**src/rtl/johnson_decoder.sv**
```systemverilog
// -----------------------------------------------------------------------------
// johnson_decoder
//   Decodes a 4-bit Johnson code stream into a 3-bit index. A three-state FSM
//   (IDLE/TRACK/LOCKED) reaches LOCKED after LOCK_COUNT consecutive +1 steps.
//   It reports illegal codes and illegal successors as one-cycle pulses, and
//   keeps a sticky error flag, a wrap counter and a saturating error counter.
//   All outputs are registered, so each sample has one cycle of latency.
//
// Ports
//   clk        in   rising-edge clock
//   rst        in   asynchronous, active-high reset
//   clear      in   synchronous clear of FSM, counters and sticky flag
//   code_in    in   [3:0] Johnson code, bit 3 MSB
//   in_valid   in   code_in is sampled on this edge
//   idx        out  [2:0] index of the last legal sample
//   out_valid  out  pulse: outputs refer to the previous sample
//   code_err   out  pulse: previous sample was not a legal Johnson code
//   step_err   out  pulse: previous sample was legal but not an allowed successor
//   locked     out  FSM is in LOCKED
//   sticky_err out  set by any error; cleared by rst or clear
//   wrap_cnt   out  [7:0] count of 7->0 steps while locked, modulo 256
//   err_cnt    out  [7:0] count of error events, saturating at 255
// -----------------------------------------------------------------------------
module johnson_decoder #(
  parameter int LOCK_COUNT = 4,
  parameter int ALLOW_HOLD = 1
) (
  input  logic       clk,
  input  logic       rst,
  input  logic       clear,
  input  logic [3:0] code_in,
  input  logic       in_valid,
  output logic [2:0] idx,
  output logic       out_valid,
  output logic       code_err,
  output logic       step_err,
  output logic       locked,
  output logic       sticky_err,
  output logic [7:0] wrap_cnt,
  output logic [7:0] err_cnt
);

  typedef enum logic [1:0] {IDLE, TRACK, LOCKED} state_e;

  localparam logic [3:0] LockN = 4'(LOCK_COUNT);

  state_e     state_q, state_d;
  logic [2:0] prev_q, prev_d;
  logic [3:0] good_q, good_d;
  logic [2:0] idx_q, idx_d;
  logic       out_valid_q, out_valid_d;
  logic       code_err_q, code_err_d;
  logic       step_err_q, step_err_d;
  logic       sticky_q, sticky_d;
  logic [7:0] wrap_q, wrap_d;
  logic [7:0] err_q, err_d;

  logic       dec_legal;
  logic [2:0] dec_idx;
  logic       is_step;
  logic       is_hold;

  // Johnson code to index; the eight remaining codes are illegal.
  always_comb begin
    dec_legal = 1'b1;
    dec_idx   = 3'd0;
    case (code_in)
      4'b0000: dec_idx = 3'd0;
      4'b0001: dec_idx = 3'd1;
      4'b0011: dec_idx = 3'd2;
      4'b0111: dec_idx = 3'd3;
      4'b1111: dec_idx = 3'd4;
      4'b1110: dec_idx = 3'd5;
      4'b1100: dec_idx = 3'd6;
      4'b1000: dec_idx = 3'd7;
      default: dec_legal = 1'b0;
    endcase
  end

  assign is_step = (dec_idx == 3'(prev_q + 3'd1));
  assign is_hold = (ALLOW_HOLD != 0) && (dec_idx == prev_q);

  // NOTE: every signal gets a default before any branch so that no path
  // leaves it unassigned; otherwise a latch would be inferred.
  always_comb begin
    state_d     = state_q;
    prev_d      = prev_q;
    good_d      = good_q;
    idx_d       = idx_q;
    out_valid_d = 1'b0;
    code_err_d  = 1'b0;
    step_err_d  = 1'b0;
    sticky_d    = sticky_q;
    wrap_d      = wrap_q;
    err_d       = err_q;

    if (clear) begin
      // A sample that arrives with clear is discarded; idx keeps its value.
      state_d  = IDLE;
      prev_d   = 3'd0;
      good_d   = 4'd0;
      sticky_d = 1'b0;
      wrap_d   = 8'd0;
      err_d    = 8'd0;
    end else if (in_valid) begin
      out_valid_d = 1'b1;
      if (!dec_legal) begin
        // idx holds; every state falls back to IDLE.
        code_err_d = 1'b1;
        state_d    = IDLE;
        good_d     = 4'd0;
      end else begin
        idx_d = dec_idx;
        case (state_q)
          IDLE: begin
            state_d = TRACK;
            prev_d  = dec_idx;
            good_d  = 4'd0;
          end
          TRACK: begin
            if (is_step) begin
              prev_d = dec_idx;
              good_d = good_q + 4'd1;
              if (good_d == LockN) state_d = LOCKED;
            end else if (!is_hold) begin
              step_err_d = 1'b1;
              prev_d     = dec_idx;
              good_d     = 4'd0;
            end
          end
          LOCKED: begin
            if (is_step) begin
              prev_d = dec_idx;
              if (prev_q == 3'd7) wrap_d = wrap_q + 8'd1;
            end else if (!is_hold) begin
              step_err_d = 1'b1;
              state_d    = TRACK;
              prev_d     = dec_idx;
              good_d     = 4'd0;
            end
          end
          default: state_d = IDLE;
        endcase
      end

      if (code_err_d || step_err_d) begin
        sticky_d = 1'b1;
        if (err_q != 8'hFF) err_d = err_q + 8'd1;
      end
    end
  end

  // NOTE: state registers use non-blocking assignments so every flop samples
  // the values from before the edge, independent of statement order.
  always_ff @(posedge clk or posedge rst) begin
    if (rst) begin
      state_q     <= IDLE;
      prev_q      <= 3'd0;
      good_q      <= 4'd0;
      idx_q       <= 3'd0;
      out_valid_q <= 1'b0;
      code_err_q  <= 1'b0;
      step_err_q  <= 1'b0;
      sticky_q    <= 1'b0;
      wrap_q      <= 8'd0;
      err_q       <= 8'd0;
    end else begin
      state_q     <= state_d;
      prev_q      <= prev_d;
      good_q      <= good_d;
      idx_q       <= idx_d;
      out_valid_q <= out_valid_d;
      code_err_q  <= code_err_d;
      step_err_q  <= step_err_d;
      sticky_q    <= sticky_d;
      wrap_q      <= wrap_d;
      err_q       <= err_d;
    end
  end

  assign idx        = idx_q;
  assign out_valid  = out_valid_q;
  assign code_err   = code_err_q;
  assign step_err   = step_err_q;
  assign locked     = (state_q == LOCKED);
  assign sticky_err = sticky_q;
  assign wrap_cnt   = wrap_q;
  assign err_cnt    = err_q;

endmodule

```
**config.mk**
```make
export PLATFORM = asap7
export DESIGN_NAME = johnson_decoder
export DESIGN_NICKNAME = d
export VERILOG_FILES = /design/src/rtl/johnson_decoder.sv
export SDC_FILE = /design/constraint.sdc
export NUM_CORES = 1
export LEC_CHECK = 0
export ABC_AREA = 0
export ABC_CLOCK_PERIOD_IN_PS = 240
export CAP_MARGIN = 20
export CORE_MARGIN = 3
export CORE_UTILIZATION = 49
export CORNER = BC
export CTS_CLUSTER_DIAMETER = 40
export DETAILED_ROUTE_END_ITERATION = 12
export DONT_BUFFER_PORTS = 1
export PLACE_DENSITY = 0.68
export SETUP_SLACK_MARGIN = 2.0
export SKIP_CTS_REPAIR_TIMING = 1
export SLEW_MARGIN = 20
export SYNTH_ARGS = -nofsm -noshare
export SYNTH_HDL_FRONTEND = slang
export SYNTH_SLANG_ARGS = --single-unit
```
**constraint.sdc**
```tcl
# times in ps, capacitances in fF
create_clock -name clk -period 240 [get_ports clk]
set_input_delay 24 -clock clk [delete_from_list [all_inputs] [get_ports clk]]
set_output_delay 24 -clock clk [all_outputs]
set_load 0.5 [all_outputs]
```
-- Word-level counts from Yosys, hierarchy flattened
Index checks and enable logic that the tools add are counted.
- register bits: 32
- bits of input ports: 8
- output and inout port bits: 24
- word-level logic and storage cells: 106
- $add $sub $neg: 4
- eq/ne operators: 20
- muxes and demuxes: 51
- bitwise gates (word level): 1
- reduce and logical (&&, ||, !) cells: 20
- operators with widths (kind ; count):
    8-bit two-way mux ; 10
    4-bit two-way mux ; 6
    3-bit case mux with 7 select lines ; 1
    4-bit inequality test (second input constant) ; 5
    1-bit two-way mux ; 19
    8-bit by 1-bit adder with 8-bit output (second input constant) ; 2
    4-bit equality test (second input constant) ; 4
    3-bit two-way mux ; 5
    2-bit two-way mux ; 7
    2-bit nonzero test ; 7
    4-bit case mux with 3 select lines ; 1
    5-bit AND reduction ; 2
    3-bit AND reduction ; 3
    4-bit by 3-bit equality test with 1-bit output (second input constant) ; 2
    8-bit inequality test (second input constant) ; 1
    8-bit OR reduction ; 1
    3-bit equality test ; 2
    2-bit case mux with 3 select lines ; 1
    3-bit case mux with 2 select lines ; 1
    5-bit by 3-bit inequality test with 1-bit output (second input constant) ; 1
    4-bit by 1-bit adder with 4-bit output (second input constant) ; 1
    4-bit by 1-bit equality test with 1-bit output (second input constant) ; 1
    4-bit by 2-bit equality test with 1-bit output (second input constant) ; 1
    4-bit logical NOT ; 1
    other kinds (11) ; 11

-- Logic depth before layout (Yosys ltp)
Gate-level depths: netlist of run 1.
- depth after elaboration: 13
- mapped depth: 9
- depth with buffers taken out: 7

-- Least setup slack after synthesis of run 1
Ideal clock, no wire load.
- path type: flip-flop to flip-flop
- start point: reg err_q[1] (netlist: err_cnt[1])
- end point: reg err_q[3] (netlist: err_cnt[3])
- setup time: 16.1 ps
- data arrival time: 218.1 ps
- required time: 223.9 ps
- setup slack: 5.8 ps
- stages on the path, launching flop included: 7
- path buffers: 0
- period minus slack after synthesis: 234.2 ps
- cell sequence: DFFASRHQNx1 OR3x1 OR4x1 OR4x1 AND2x2 OA211x2 OAI22x1
- word-level cells in the longest chain between the ends: 5
- elaborated cells on any way between the ends: 8
- classes of those cells: add/sub: 1; eq/ne: 1; mux: 4; reduce/logical: 2
- RTL lines (what ; RTL line ; source):
    start, declared ; 56 ; logic [7:0] err_q, err_d;
    start signal, assigned ; 177 ; err_q <= err_d;
    8-bit by 1-bit adder with 8-bit output ; 148 ; if (err_q != 8'hFF) err_d = err_q + 8'd1;
    8-bit two-way mux ; 148 ;
    8-bit two-way mux ; 146 ; if (code_err_d || step_err_d) begin
    8-bit two-way mux ; 105 ; end else if (in_valid) begin
    8-bit two-way mux ; 97 ; if (clear) begin
Parallel ways exist; a longest one is shown, timed or not. The select of a mux whose other input is x is not followed.
A chain may end at the register's enable or synchronous reset.

-- Final worst setup path of run 1
- start point: reg prev_q[0]
- end point: reg wrap_q[7] (netlist: wrap_cnt[7])
- word-level cells in the longest chain between the ends: 4
- elaborated cells on any way between the ends: 6
- classes of those cells: add/sub: 1; eq/ne: 2; reduce/logical: 3
- RTL lines (what ; RTL line ; source):
    start, declared ; 48 ; logic [2:0] prev_q, prev_d;
    start signal, assigned ; 169 ; prev_q <= prev_d;
    3-bit by 1-bit adder with 3-bit output ; 80 ; assign is_step = (dec_idx == 3'(prev_q + 3'd1));
    3-bit equality test ; 80 ;
    2-bit nonzero test (no source line) ; - ;
    5-bit AND reduction (no source line) (*) ; - ;
    end signal, assigned ; 176 ; wrap_q <= wrap_d;
    end, declared ; 55 ; logic [7:0] wrap_q, wrap_d;
Mark *: on every way between the ends. The rest lies on a longest branch, timed or not.

==> metrics.md, run 1 <==
| Metric | Value |
|---|---|
| Placer congestion estimate | `0.531` |
| Final setup TNS | `0 ps` |
| Largest stage delay on the critical path | `56 ps` |
| Synth Register Bits | `32` |
| Crit path DAT | `251 ps` |
| I/O Buffers | `0` |
| RSZ-0062 raised after global routing | `false` |
| Asr flop ratio synth | `100%` |
| Post-Synthesis Cells | `258` |
| Clk_skew | `3.50 ps` |
| Synth cell types | `37` |
| Critical Path Sink Type | `register` |
| Finished layout cell area | `38.0 sq um` |
| Initial core utilization | `50.6%` |
| CTS Sinks | `32` |
| Area of the multi-input gates | `19.3 sq um` |
| Critical path, cell by cell | `OR2x2 -> OR3x1 -> OR4x2 -> OR4x2 -> OAI21x1 -> AND3x2` |
| Peak VDD IR | `0.00275 V` |
| Startpoint class of the critical path | `register` |
| Hold WC Path Type | `primary input to register` |
| H-Tree Depth | `2` |
| Core Area | `67.4 sq um` |
| Pwr Total | `0.427 mW` |
| Vias in the first global route | `2096` |
| Drt first pass iters | `4` |
| Max Freq | `4410 MHz` |
| Nets@finish | `306` |
| Sequential Area | `12.1 sq um` |
| PwrDens | `11200 nW/um^2` |
| DRT iter0 DRCs | `50` |
| Dominant synthesized flop cell | `DFFASRHQNx1` |
| DIE AREA | `206 sq um` |
| DR WL/cell | `1.93 um` |
| CP dominant cell by count | `OR4x2` |
| R2r setup slk | `13 ps` |
| Mean post-synth cell area | `0.132 sq um` |
| Pin count of the biggest net entering global routing | `18` |
| Seq/Total Area, Yosys | `35.6%` |
| I/O pins | `32` |
| Layout area overhead | `11.6%` |
| Share of cells above drive strength 1 | `30.9%` |
| Worst EP required | `264 ps` |
| Placed Area | `37.0 sq um` |
| Row count | `30` |
| Yosys top cell area share | `35.6%` |
| Count leader, synth | `INVx1` |
| Post-DP HPWL | `541 um` |
| Slew Limit Headroom | `67.2%` |
| Worst-path maximum fanout | `6` |
| Total grt overflow | `0` |
| All-Layer GR Usage | `4.01%` |
| Area contributors post-synth | `DFFASRHQNx1 36%, NAND2x1 5.1%, OA211x2 4.8%, INVx1 4.5%, AO21x1 4.4%` |
| Setup CP Type | `register to register` |
| Die H | `14.3 um` |
| CTS buffer count | `5` |
| CTS tree | `built` |
| Post-Syn Area | `34.1 sq um` |
| Commonest cells post-synth | `35 x INVx1, 32 x DFFASRHQNx1, 20 x NAND2x1, 17 x AO21x1, 17 x OR3x1` |
| ANT nets after route | `0` |
| DRC viols | `0` |
| Warnings, synthesis | `1` |
| First-pass GRT wire length | `1100 um` |
| Period Utilization, post-route | `94.4%` |
| DR vias | `2438` |
| Final number of setup-violating endpoints | `0` |
| Largest area contributor in the synthesized netlist | `DFFASRHQNx1` |
| Final-report hold violation count | `0` |
| Post-Route WL | `691 um` |
| ANT cells | `0` |
| Worst slew pin tran | `105 ps` |
| Fill cell count | `393` |
| Max Slew Vio Count | `0` |
| Root Buffer | `BUFx2` |
| Worst skew pair latency | `38 ps` |
| Clock Path Buffers | `2` |
| Max Cap Viol | `0` |
| DIE WIDTH | `14.3 um` |
| Leak | `20.0 nW` |
| Fin crit period | `227 ps` |
| Via/cell ratio | `6.81` |
| Clk slew on worst S/H paths | `23 ps` |
| Status | `complete, no violations` |
| Critical-path top delay cell | `DFFASRHQNx1` |
sequential cells by signal (all words and copies together), names as in the netlist:
name and flops:
sticky_err 1, step_err 1, wrap_cnt 8, idx 3, good_q 4, state_q 2, code_err 1, prev_q 3
err_cnt 8, out_valid 1
critical path, delay by kind of cell (launching register included):
| family | cells | cell delay [ps] |
|---|---|---|
| AO/OA/AOI/OAI | 1 | 11 |
| flip-flops | 1 | 56 |
| AND/OR/NAND/NOR | 5 | 144 |
where the power goes:
part / internal [mW] / switching (mW)
Combinational: 0.0640 / 0.0762
Sequential: 0.142 / 0.00928
Clock: 0.0654 / 0.0698
Total: 0.271 / 0.155
final timing paths:
check | end | from | cells past startpoint
min in group asynchronous | wrap_cnt[7]$_DFFE_PP0P_ | rst | 2
setup reg to reg | wrap_cnt[7]$_DFFE_PP0P_ | prev_q[0]$_DFFE_PP0P_ | 6
hold / removal | idx[0]$_DFFE_PP0P_ | clear | 2
max in group asynchronous | out_valid$_DFF_PP0_ | rst | 3
hold reg to reg | err_cnt[5]$_DFFE_PP0P_ | err_cnt[5]$_DFFE_PP0P_ | 1
setup / recovery | wrap_cnt[7]$_DFFE_PP0P_ | prev_q[0]$_DFFE_PP0P_ | 6
logic make-up after synthesis:
group / count (synthesis) / synth area share (%)
and+or+nand+nor: 100 / 27.6
other: 1 / 0.128
xor gates and xnor gates: 14 / 6.72
DFF: 32 / 35.6
buffers and inverters: 48 / 7.83
AOI/OAI and AO/OA: 63 / 22.1
per-layer routing:
layer / wire, um / global-route usage, %
M2: 269 / 9.04
M3: 347 / 7.98
M4: 57 / 1.17
M5: 17 / 1.21
M6: 0 / 0
M7: 0 / 0
cell usage in the layout, fill, tap and decap left out, types with 2 or more instances in the layout:
cell and instances:
AOI21x1 4, AO21x1 17, AND2x2 12, NOR2x1 13
OR4x1 7, OR3x4 3, OA31x2 2, OAI22x1 7
BUFx3 11, XNOR2x2 9, BUFx8 2, OA21x2 4
OR3x1 17, OAI21x1 8, OR2x2 9, AND3x1 6
XNOR2x1 3, DFFASRHQNx1 32, NAND2x1 20, INVx1 35
OA211x2 14, AO21x2 2, TIEHIx1 32, AO31x2 2
XOR2x2 2, OR4x2 6, BUFx2 9
layout make-up:
type	instances	area share (%)
Tie cell	32	3.68
Sequential cell	32	31.9
Inverter	35	4.02
Timing Repair Buffer	15	3.30
Tap cell	60	4.60
Multi-Input combinational cell	177	50.6
Clock buffer	7	1.88
through the flow:
| stage | setup WS (ps) | util (%) | std cells | hold WS, ps |
|---|---|---|---|---|
| 5_1_grt | 8.63 | 56.5 | 358 | 0.0914 |
| 4_1_cts | 11.1 | 56.0 | 354 | -11.7 |
| 3_3_place_gp | 18.6 | 55.0 | 347 | 32.8 |
| 2_1_floorplan | 5.81 | - | 289 | 39.6 |
| 3_5_place_dp | 15.3 | 55.0 | 347 | 32.7 |
| 6_report | 13.5 | 56.5 | 358 | 1.27 |
Power figures use the tool's default switching activity.
==> run 2, diff against run 1 <==
--- a/config.mk
+++ b/config.mk
@@ -6,15 +6,14 @@
 export NUM_CORES = 1
 export LEC_CHECK = 0
 export ABC_AREA = 0
-export ABC_CLOCK_PERIOD_IN_PS = 240
+export ABC_CLOCK_PERIOD_IN_PS = 220
 export CAP_MARGIN = 20
-export CORE_MARGIN = 3
 export CORE_UTILIZATION = 49
 export CORNER = BC
 export CTS_CLUSTER_DIAMETER = 40
 export DETAILED_ROUTE_END_ITERATION = 12
 export DONT_BUFFER_PORTS = 1
-export PLACE_DENSITY = 0.68
+export PLACE_DENSITY = 0.65
 export SETUP_SLACK_MARGIN = 2.0
 export SKIP_CTS_REPAIR_TIMING = 1
 export SLEW_MARGIN = 20
==> constraint.sdc (replaced) <==
# times in ps, capacitances in fF
create_clock -name clk -period 220 [get_ports clk]
set_input_delay 22 -clock clk [delete_from_list [all_inputs] [get_ports clk]]
set_output_delay 22 -clock clk [all_outputs]
set_load 0.5 [all_outputs]
==> run 2 against run 1 <==
  * Wire length shrank 9.3%
  * Critical endpoint unchanged
  * Register-to-register slack lost 12 ps
  * Critical path type unchanged
  * Non-clock buffer count grew 14
  * Clock skew is essentially flat
  * Core utilization grew 2.6 points
==> metrics.md, run 2 (synthesized netlist as in run 1, its figures left out) <==
| Metric | Value |
|---|---|
| Status | `complete, no violations (unchanged)` |
| DIE AREA | `107 sq um (was 206 sq um)` |
| First-pass GRT wire length | `1020 um (was 1100 um)` |
| Post-DP HPWL | `492 um (was 541 um)` |
| Fin crit period | `218 ps (was 227 ps)` |
| Endpoint, Worst Hold | `state_q[1]$_DFFE_PP0P_ (was idx[0]$_DFFE_PP0P_)` |
| Worst skew pair latency | `37 ps (was 38 ps)` |
| DIE WIDTH | `10.3 um (was 14.3 um)` |
| Clk slew on worst S/H paths | `22 ps (was 23 ps)` |
| Hold Slack | `1.31 ps (was 1.27 ps)` |
| Leak | `21.9 nW (was 20.0 nW)` |
| Worst EP required | `244 ps (was 264 ps)` |
| ANT nets after route | `0 (unchanged)` |
| Worst slew pin tran | `73.9 ps (was 105 ps)` |
| Clock Path Buffers | `2 (unchanged)` |
| Layout area overhead | `15.9% (was 11.6%)` |
| DRT iter0 DRCs | `70 (was 50)` |
| R2r setup slk | `2 ps (was 13 ps)` |
| Most frequent cells in the layout | `35 x INVx1, 32 x DFFASRHQNx1, 32 x TIEHIx1 (unchanged)` |
| Final setup margin | `1.67 ps (was 13.5 ps)` |
| Critical Path Sink Type | `register (unchanged)` |
| Final number of setup-violating endpoints | `0 (unchanged)` |
| Hold WC Path Type | `primary input to register (unchanged)` |
| Root Buffer | `BUFx2 (unchanged)` |
| Worst hold path cell count | `3 (was 2)` |
| Final setup TNS | `0 ps (unchanged)` |
| Max Slew Vio Count | `0 (unchanged)` |
| All-Layer GR Usage | `7.19% (was 4.01%)` |
| Crit path DAT | `242 ps (was 251 ps)` |
| DR vias | `2468 (was 2438)` |
| R2R Path End | `wrap_cnt[7]$_DFFE_PP0P_ (unchanged)` |
| Peak VDD IR | `0.00351 V (was 0.00275 V)` |
| Fill cell count | `370 (was 393)` |
| Die H | `10.3 um (was 14.3 um)` |
| DR WL/cell | `1.68 um (was 1.93 um)` |
| Vias in the first global route | `2140 (was 2096)` |
| CTS buffer count | `5 (unchanged)` |
| Pwr Total | `0.476 mW (was 0.427 mW)` |
| Post-Route WL | `627 um (was 691 um)` |
| Share of cells above drive strength 1 | `35.5% (was 30.9%)` |
| Worst R2R Start | `prev_q[1]$_DFFE_PP0P_ (was prev_q[0]$_DFFE_PP0P_)` |
| ANT cells | `0 (unchanged)` |
| Placer congestion estimate | `0.532 (was 0.531)` |
| I/O Buffers | `0 (unchanged)` |
| RSZ-0062 raised after global routing | `true (was false)` |
| Most common cell after layout, fill and taps aside | `INVx1 (unchanged)` |
| H-Tree Depth | `2 (unchanged)` |
| Core Area | `66.9 sq um (was 67.4 sq um)` |
| Row count | `30 (unchanged)` |
| Pin count of the biggest net entering global routing | `33 (was 18)` |
| Slew Limit Headroom | `76.9% (was 67.2%)` |
| Drt first pass iters | `3 (was 4)` |
| I/O pins | `32 (unchanged)` |
| Setup CP Type | `register to register (unchanged)` |
| Period Utilization, post-route | `99.2% (was 94.4%)` |
| Total grt overflow | `0 (unchanged)` |
| CTS tree | `built (unchanged)` |
| Max Freq | `4580 MHz (was 4410 MHz)` |
| Nets@finish | `320 (was 306)` |
| Worst-path maximum fanout | `6 (unchanged)` |
| PwrDens | `12000 nW/um^2 (was 11200 nW/um^2)` |
| Dpl ws | `-2.93 ps (was 15.3 ps)` |
| FF-to-FF path depth | `6 (unchanged)` |
| CTS Sinks | `32 (unchanged)` |
| DRC viols | `0 (unchanged)` |
| Initial core utilization | `50.9% (was 50.6%)` |
| Final-report hold violation count | `0 (unchanged)` |
| Hold Crit Start | `in_valid (was clear)` |
| Clk_skew | `3.53 ps (was 3.50 ps)` |
| Via/cell ratio | `6.62 (was 6.81)` |
| Max Cap Viol | `0 (unchanged)` |
| Startpoint class of the critical path | `register (unchanged)` |
run 2: report_power, final:
part	total (mW)	switching, mW	internal (mW)	leakage, nW
Combinational	0.162	0.0845	0.0778	18.0
Clock	0.149	0.0754	0.0737	0.571
Sequential	0.165	0.00975	0.155	3.30
Total	0.476	0.170	0.306	21.9
run 2: worst max path at each step:
stage                      startpoint                      end  slack [ps]
6_report        prev_q[1]$_DFFE_PP0P_  wrap_cnt[7]$_DFFE_PP0P_           2
4_1_cts         prev_q[1]$_DFFE_PP0P_   state_q[1]$_DFFE_PP0P_          -7
3_3_place_gp    prev_q[1]$_DFFE_PP0P_   state_q[1]$_DFFE_PP0P_           2
2_1_floorplan  err_cnt[1]$_DFFE_PP0P_   err_cnt[3]$_DFFE_PP0P_          -9
3_5_place_dp    prev_q[1]$_DFFE_PP0P_   state_q[1]$_DFFE_PP0P_          -3
5_1_grt         prev_q[1]$_DFFE_PP0P_  wrap_cnt[7]$_DFFE_PP0P_        0.09
run 2: routing by layer:
metal	global-route usage (%)	vias up	routed length (um)	part of all wire (%)
M4	2.32	17	56	8.9
M7	0	-	0	0
M5	1.56	0	15	2.4
M6	0	0	0	0
M2	17.2	1368	249	40
M1	-	949	-	-
M3	14.0	134	305	49
run 2: area by class of cell:
cell class                 instances  area (sq um)  area share [%]
clock buffer                       7         0.714            1.81
clock inverter                     1        0.0729           0.185
inverter                          35          1.53            3.87
multi-input combinational        177          19.4            49.2
sequential                        32          12.1            30.7
tap                               60          1.75            4.43
tie                               32          1.40            3.54
timing repair buffer              29          2.48            6.27
run 2: metrics by stage:
step                      instances  util (%)  area, sq um
final                           373      59.0         39.5
after global routing            373      59.0         39.5
after CTS                       365      57.8         38.7
after detailed placement        357      56.6         37.9
after global placement          357      56.6         37.9
after floorplan                 289         -         35.5
run 2: worst max-delay path: stages, from the launching register on:
cell         delay (ps)
DFFASRHQNx1          52
OR2x2                23
OR3x1                21
OR4x2                35
OR4x2                40
OAI21x1              11
AND3x2               21
==> run 3, diff against run 2 <==
==> constraint.sdc (replaced) <==
# times in ps, capacitances in fF
create_clock -name clk -period 220 [get_ports clk]
set_input_delay 11 -clock clk [delete_from_list [all_inputs] [get_ports clk]]
set_output_delay 11 -clock clk [all_outputs]
set_load 0.5 [all_outputs]
==> run 3 against run 2 <==
  * Combinational power up 10%
  * Power up 4.7%
  * Hold slack worse by 0.091 ps
  * Core utilization up 2.8 points
  * Largest power group is now combinational logic
  * First-iteration DRC count down 50%
  * Critical path depth unchanged
  * Clock power up 3%
  * Die area unchanged
  * Critical path type unchanged
  * Worst setup slack worse by 0.46 ps
  * Flip-flop and latch count unchanged
==> metrics.md, run 3 (synthesized netlist as in run 1, its figures left out) <==
| Metric | Value |
|---|---|
| Status | `complete, no violations (unchanged)` |
| Pin count of the biggest net entering global routing | `33 (unchanged)` |
| Crit path buffers/inverters | `0 (unchanged)` |
| Critical path, cell by cell | `OR2x2 -> OR3x1 -> OR4x2 -> OR4x2 -> OAI21x1 -> AND3x2 (unchanged)` |
| Stages on worst setup path | `6 (unchanged)` |
| Routed M2 length | `266 um (was 249 um)` |
| Post-Route WL | `677 um (was 627 um)` |
| Worst-path maximum fanout | `6 (unchanged)` |
| Leak | `23.7 nW (was 21.9 nW)` |
| Nets@finish | `344 (was 320)` |
| Worst skew pair latency | `38 ps (was 37 ps)` |
| Initial core utilization | `50.9% (unchanged)` |
| H-Tree Depth | `2 (unchanged)` |
| Final setup margin | `1.21 ps (was 1.67 ps)` |
| Row count | `30 (unchanged)` |
| Root Buffer | `BUFx2 (unchanged)` |
| CTS Sinks | `32 (unchanged)` |
| Largest stage delay on the critical path | `53 ps (was 52 ps)` |
| DRT iter0 DRCs | `35 (was 70)` |
| Pwr Total | `0.498 mW (was 0.476 mW)` |
| I/O Buffers | `0 (unchanged)` |
| Clk slew on worst S/H paths | `24 ps (was 22 ps)` |
| Max Slew Vio Count | `0 (unchanged)` |
| Clk_skew | `2.93 ps (was 3.53 ps)` |
| PwrDens | `12000 nW/um^2 (about the same)` |
| Worst Setup SP | `prev_q[1]$_DFFE_PP0P_ (unchanged)` |
| Final-report hold violation count | `0 (unchanged)` |
| I/O pins | `32 (unchanged)` |
| Via/cell ratio | `6.51 (was 6.62)` |
| DR vias | `2584 (was 2468)` |
| Dpl ws | `-4.33 ps (was -2.93 ps)` |
| Max Freq | `4570 MHz (was 4580 MHz)` |
| ANT cells | `0 (unchanged)` |
| Crit path DAT | `245 ps (was 242 ps)` |
| Fin crit period | `219 ps (was 218 ps)` |
| Finished layout cell area | `41.4 sq um (was 39.5 sq um)` |
| Worst R2R Start | `prev_q[1]$_DFFE_PP0P_ (unchanged)` |
| DR WL/cell | `1.71 um (was 1.68 um)` |
| Period Utilization, post-route | `99.5% (was 99.2%)` |
| FF-to-FF path depth | `6 (unchanged)` |
| First-pass GRT wire length | `1050 um (was 1020 um)` |
| Placer congestion estimate | `0.526 (was 0.532)` |
| Drt first pass iters | `3 (unchanged)` |
| End point of the critical path | `wrap_cnt[7]$_DFFE_PP0P_ (unchanged)` |
| Critical-path top delay cell | `DFFASRHQNx1 (unchanged)` |
| Total grt overflow | `0 (unchanged)` |
| Final setup TNS | `0 ps (unchanged)` |
| DIE AREA | `107 sq um (unchanged)` |
| Fill cell count | `396 (was 370)` |
| CP dominant cell by count | `OR4x2 (unchanged)` |
| Clock Path Buffers | `2 (unchanged)` |
| DIE WIDTH | `10.3 um (unchanged)` |
| CTS buffer count | `5 (unchanged)` |
| R2r setup slk | `1 ps (was 2 ps)` |
| Peak VDD IR | `0.00248 V (was 0.00351 V)` |
| Final number of setup-violating endpoints | `0 (unchanged)` |
| ANT nets after route | `0 (unchanged)` |
| Worst EP required | `246 ps (was 244 ps)` |
| RSZ-0062 raised after global routing | `true (unchanged)` |
| All-Layer GR Usage | `7.38% (was 7.19%)` |
| M4 wire length | `63 um (was 56 um)` |
| Placed Area | `37.7 sq um (was 37.9 sq um)` |
| Critical Path Sink Type | `register (unchanged)` |
| Startpoint class of the critical path | `register (unchanged)` |
| Slew Limit Headroom | `77.9% (was 76.9%)` |
| CTS tree | `built (unchanged)` |
| Wire length on M3 | `326 um (was 305 um)` |
| Most common cell after layout, fill and taps aside | `INVx1 (unchanged)` |
| Most frequent cells in the layout | `35 x INVx1, 32 x DFFASRHQNx1, 32 x TIEHIx1 (unchanged)` |
| Core Area | `66.9 sq um (unchanged)` |
| Hold WC Path Type | `primary input to register (unchanged)` |
| R2R Path End | `wrap_cnt[7]$_DFFE_PP0P_ (unchanged)` |
| Share of cells above drive strength 1 | `39.8% (was 35.5%)` |
| Die H | `10.3 um (unchanged)` |
| Setup CP Type | `register to register (unchanged)` |
| Layout area overhead | `21.5% (was 15.9%)` |
| DRC viols | `0 (unchanged)` |
| Worst slew pin tran | `70.8 ps (was 73.9 ps)` |
| Post-DP HPWL | `477 um (was 492 um)` |
| Vias in the first global route | `2189 (was 2140)` |
| Max Cap Viol | `0 (unchanged)` |
| Largest delay contributor family on the critical path | `simple AND/OR/NAND/NOR gates (unchanged)` |
run 3: changes by cell type in the layout (fill, tap and decap cells not counted), sizes merged:
cell / before / now
AND4: 2 / 3
BUF: 36 / 59
run 3: per-stage QoR:
stage / hold WS [ps] / util, % / instances
after floorplan: 34.4 / - / 289
after global placement: 19.5 / 56.4 / 355
after detailed placement: 19.3 / 56.4 / 355
after CTS: -23.9 / 57.6 / 363
after global routing: 1.04 / 61.9 / 397
final: 1.22 / 61.9 / 397
run 3: power breakdown:
| group | leakage [nW] | switching (mW) | internal [mW] | total, mW |
|---|---|---|---|---|
| Sequential | 3.30 | 0.00992 | 0.155 | 0.165 |
| Clock | 0.571 | 0.0807 | 0.0738 | 0.154 |
| Combinational | 19.8 | 0.0904 | 0.0887 | 0.179 |
run 3: area by class of cell:
class                   count  area (sq um)  share of cell area, %
clock buffers               7         0.714                   1.73
inverters                  35          1.53                   3.70
flip-flops and latches     32          12.1                   29.3
well taps                  60          1.75                   4.23
tie cells                  32          1.40                   3.38
repair buffers             52          4.27                   10.3
multi-input cells         178          19.5                   47.2
clock inverters             1        0.0729                  0.176
run 3: how the worst min path moves through the flow:
stage / startpoint / endpoint / slack [ps] / cells after the start
3_3_place_gp: in_valid / out_valid$_DFF_PP0_ / 19 / 1
2_1_floorplan: in_valid / out_valid$_DFF_PP0_ / 34 / 2
3_5_place_dp: in_valid / out_valid$_DFF_PP0_ / 19 / 1
5_1_grt: clear / err_cnt[2]$_DFFE_PP0P_ / 1 / 4
4_1_cts: in_valid / out_valid$_DFF_PP0_ / -24 / 1
6_report: in_valid / sticky_err$_DFFE_PP0P_ / 1 / 3
run 3: routing by layer:
| layer | GRT usage (%) | share of wire, % |
|---|---|---|
| M7 | 0 | 0 |
| M6 | 0 | 0 |
| M5 | 1.99 | 3.0 |
| M4 | 2.58 | 9.3 |
| M3 | 13.8 | 48 |
| M2 | 17.8 | 39 |
run 3: worst min-delay path, cell delays in order:
cell    delay, ps
BUFx2          15
AO21x1         15
AND2x2         13
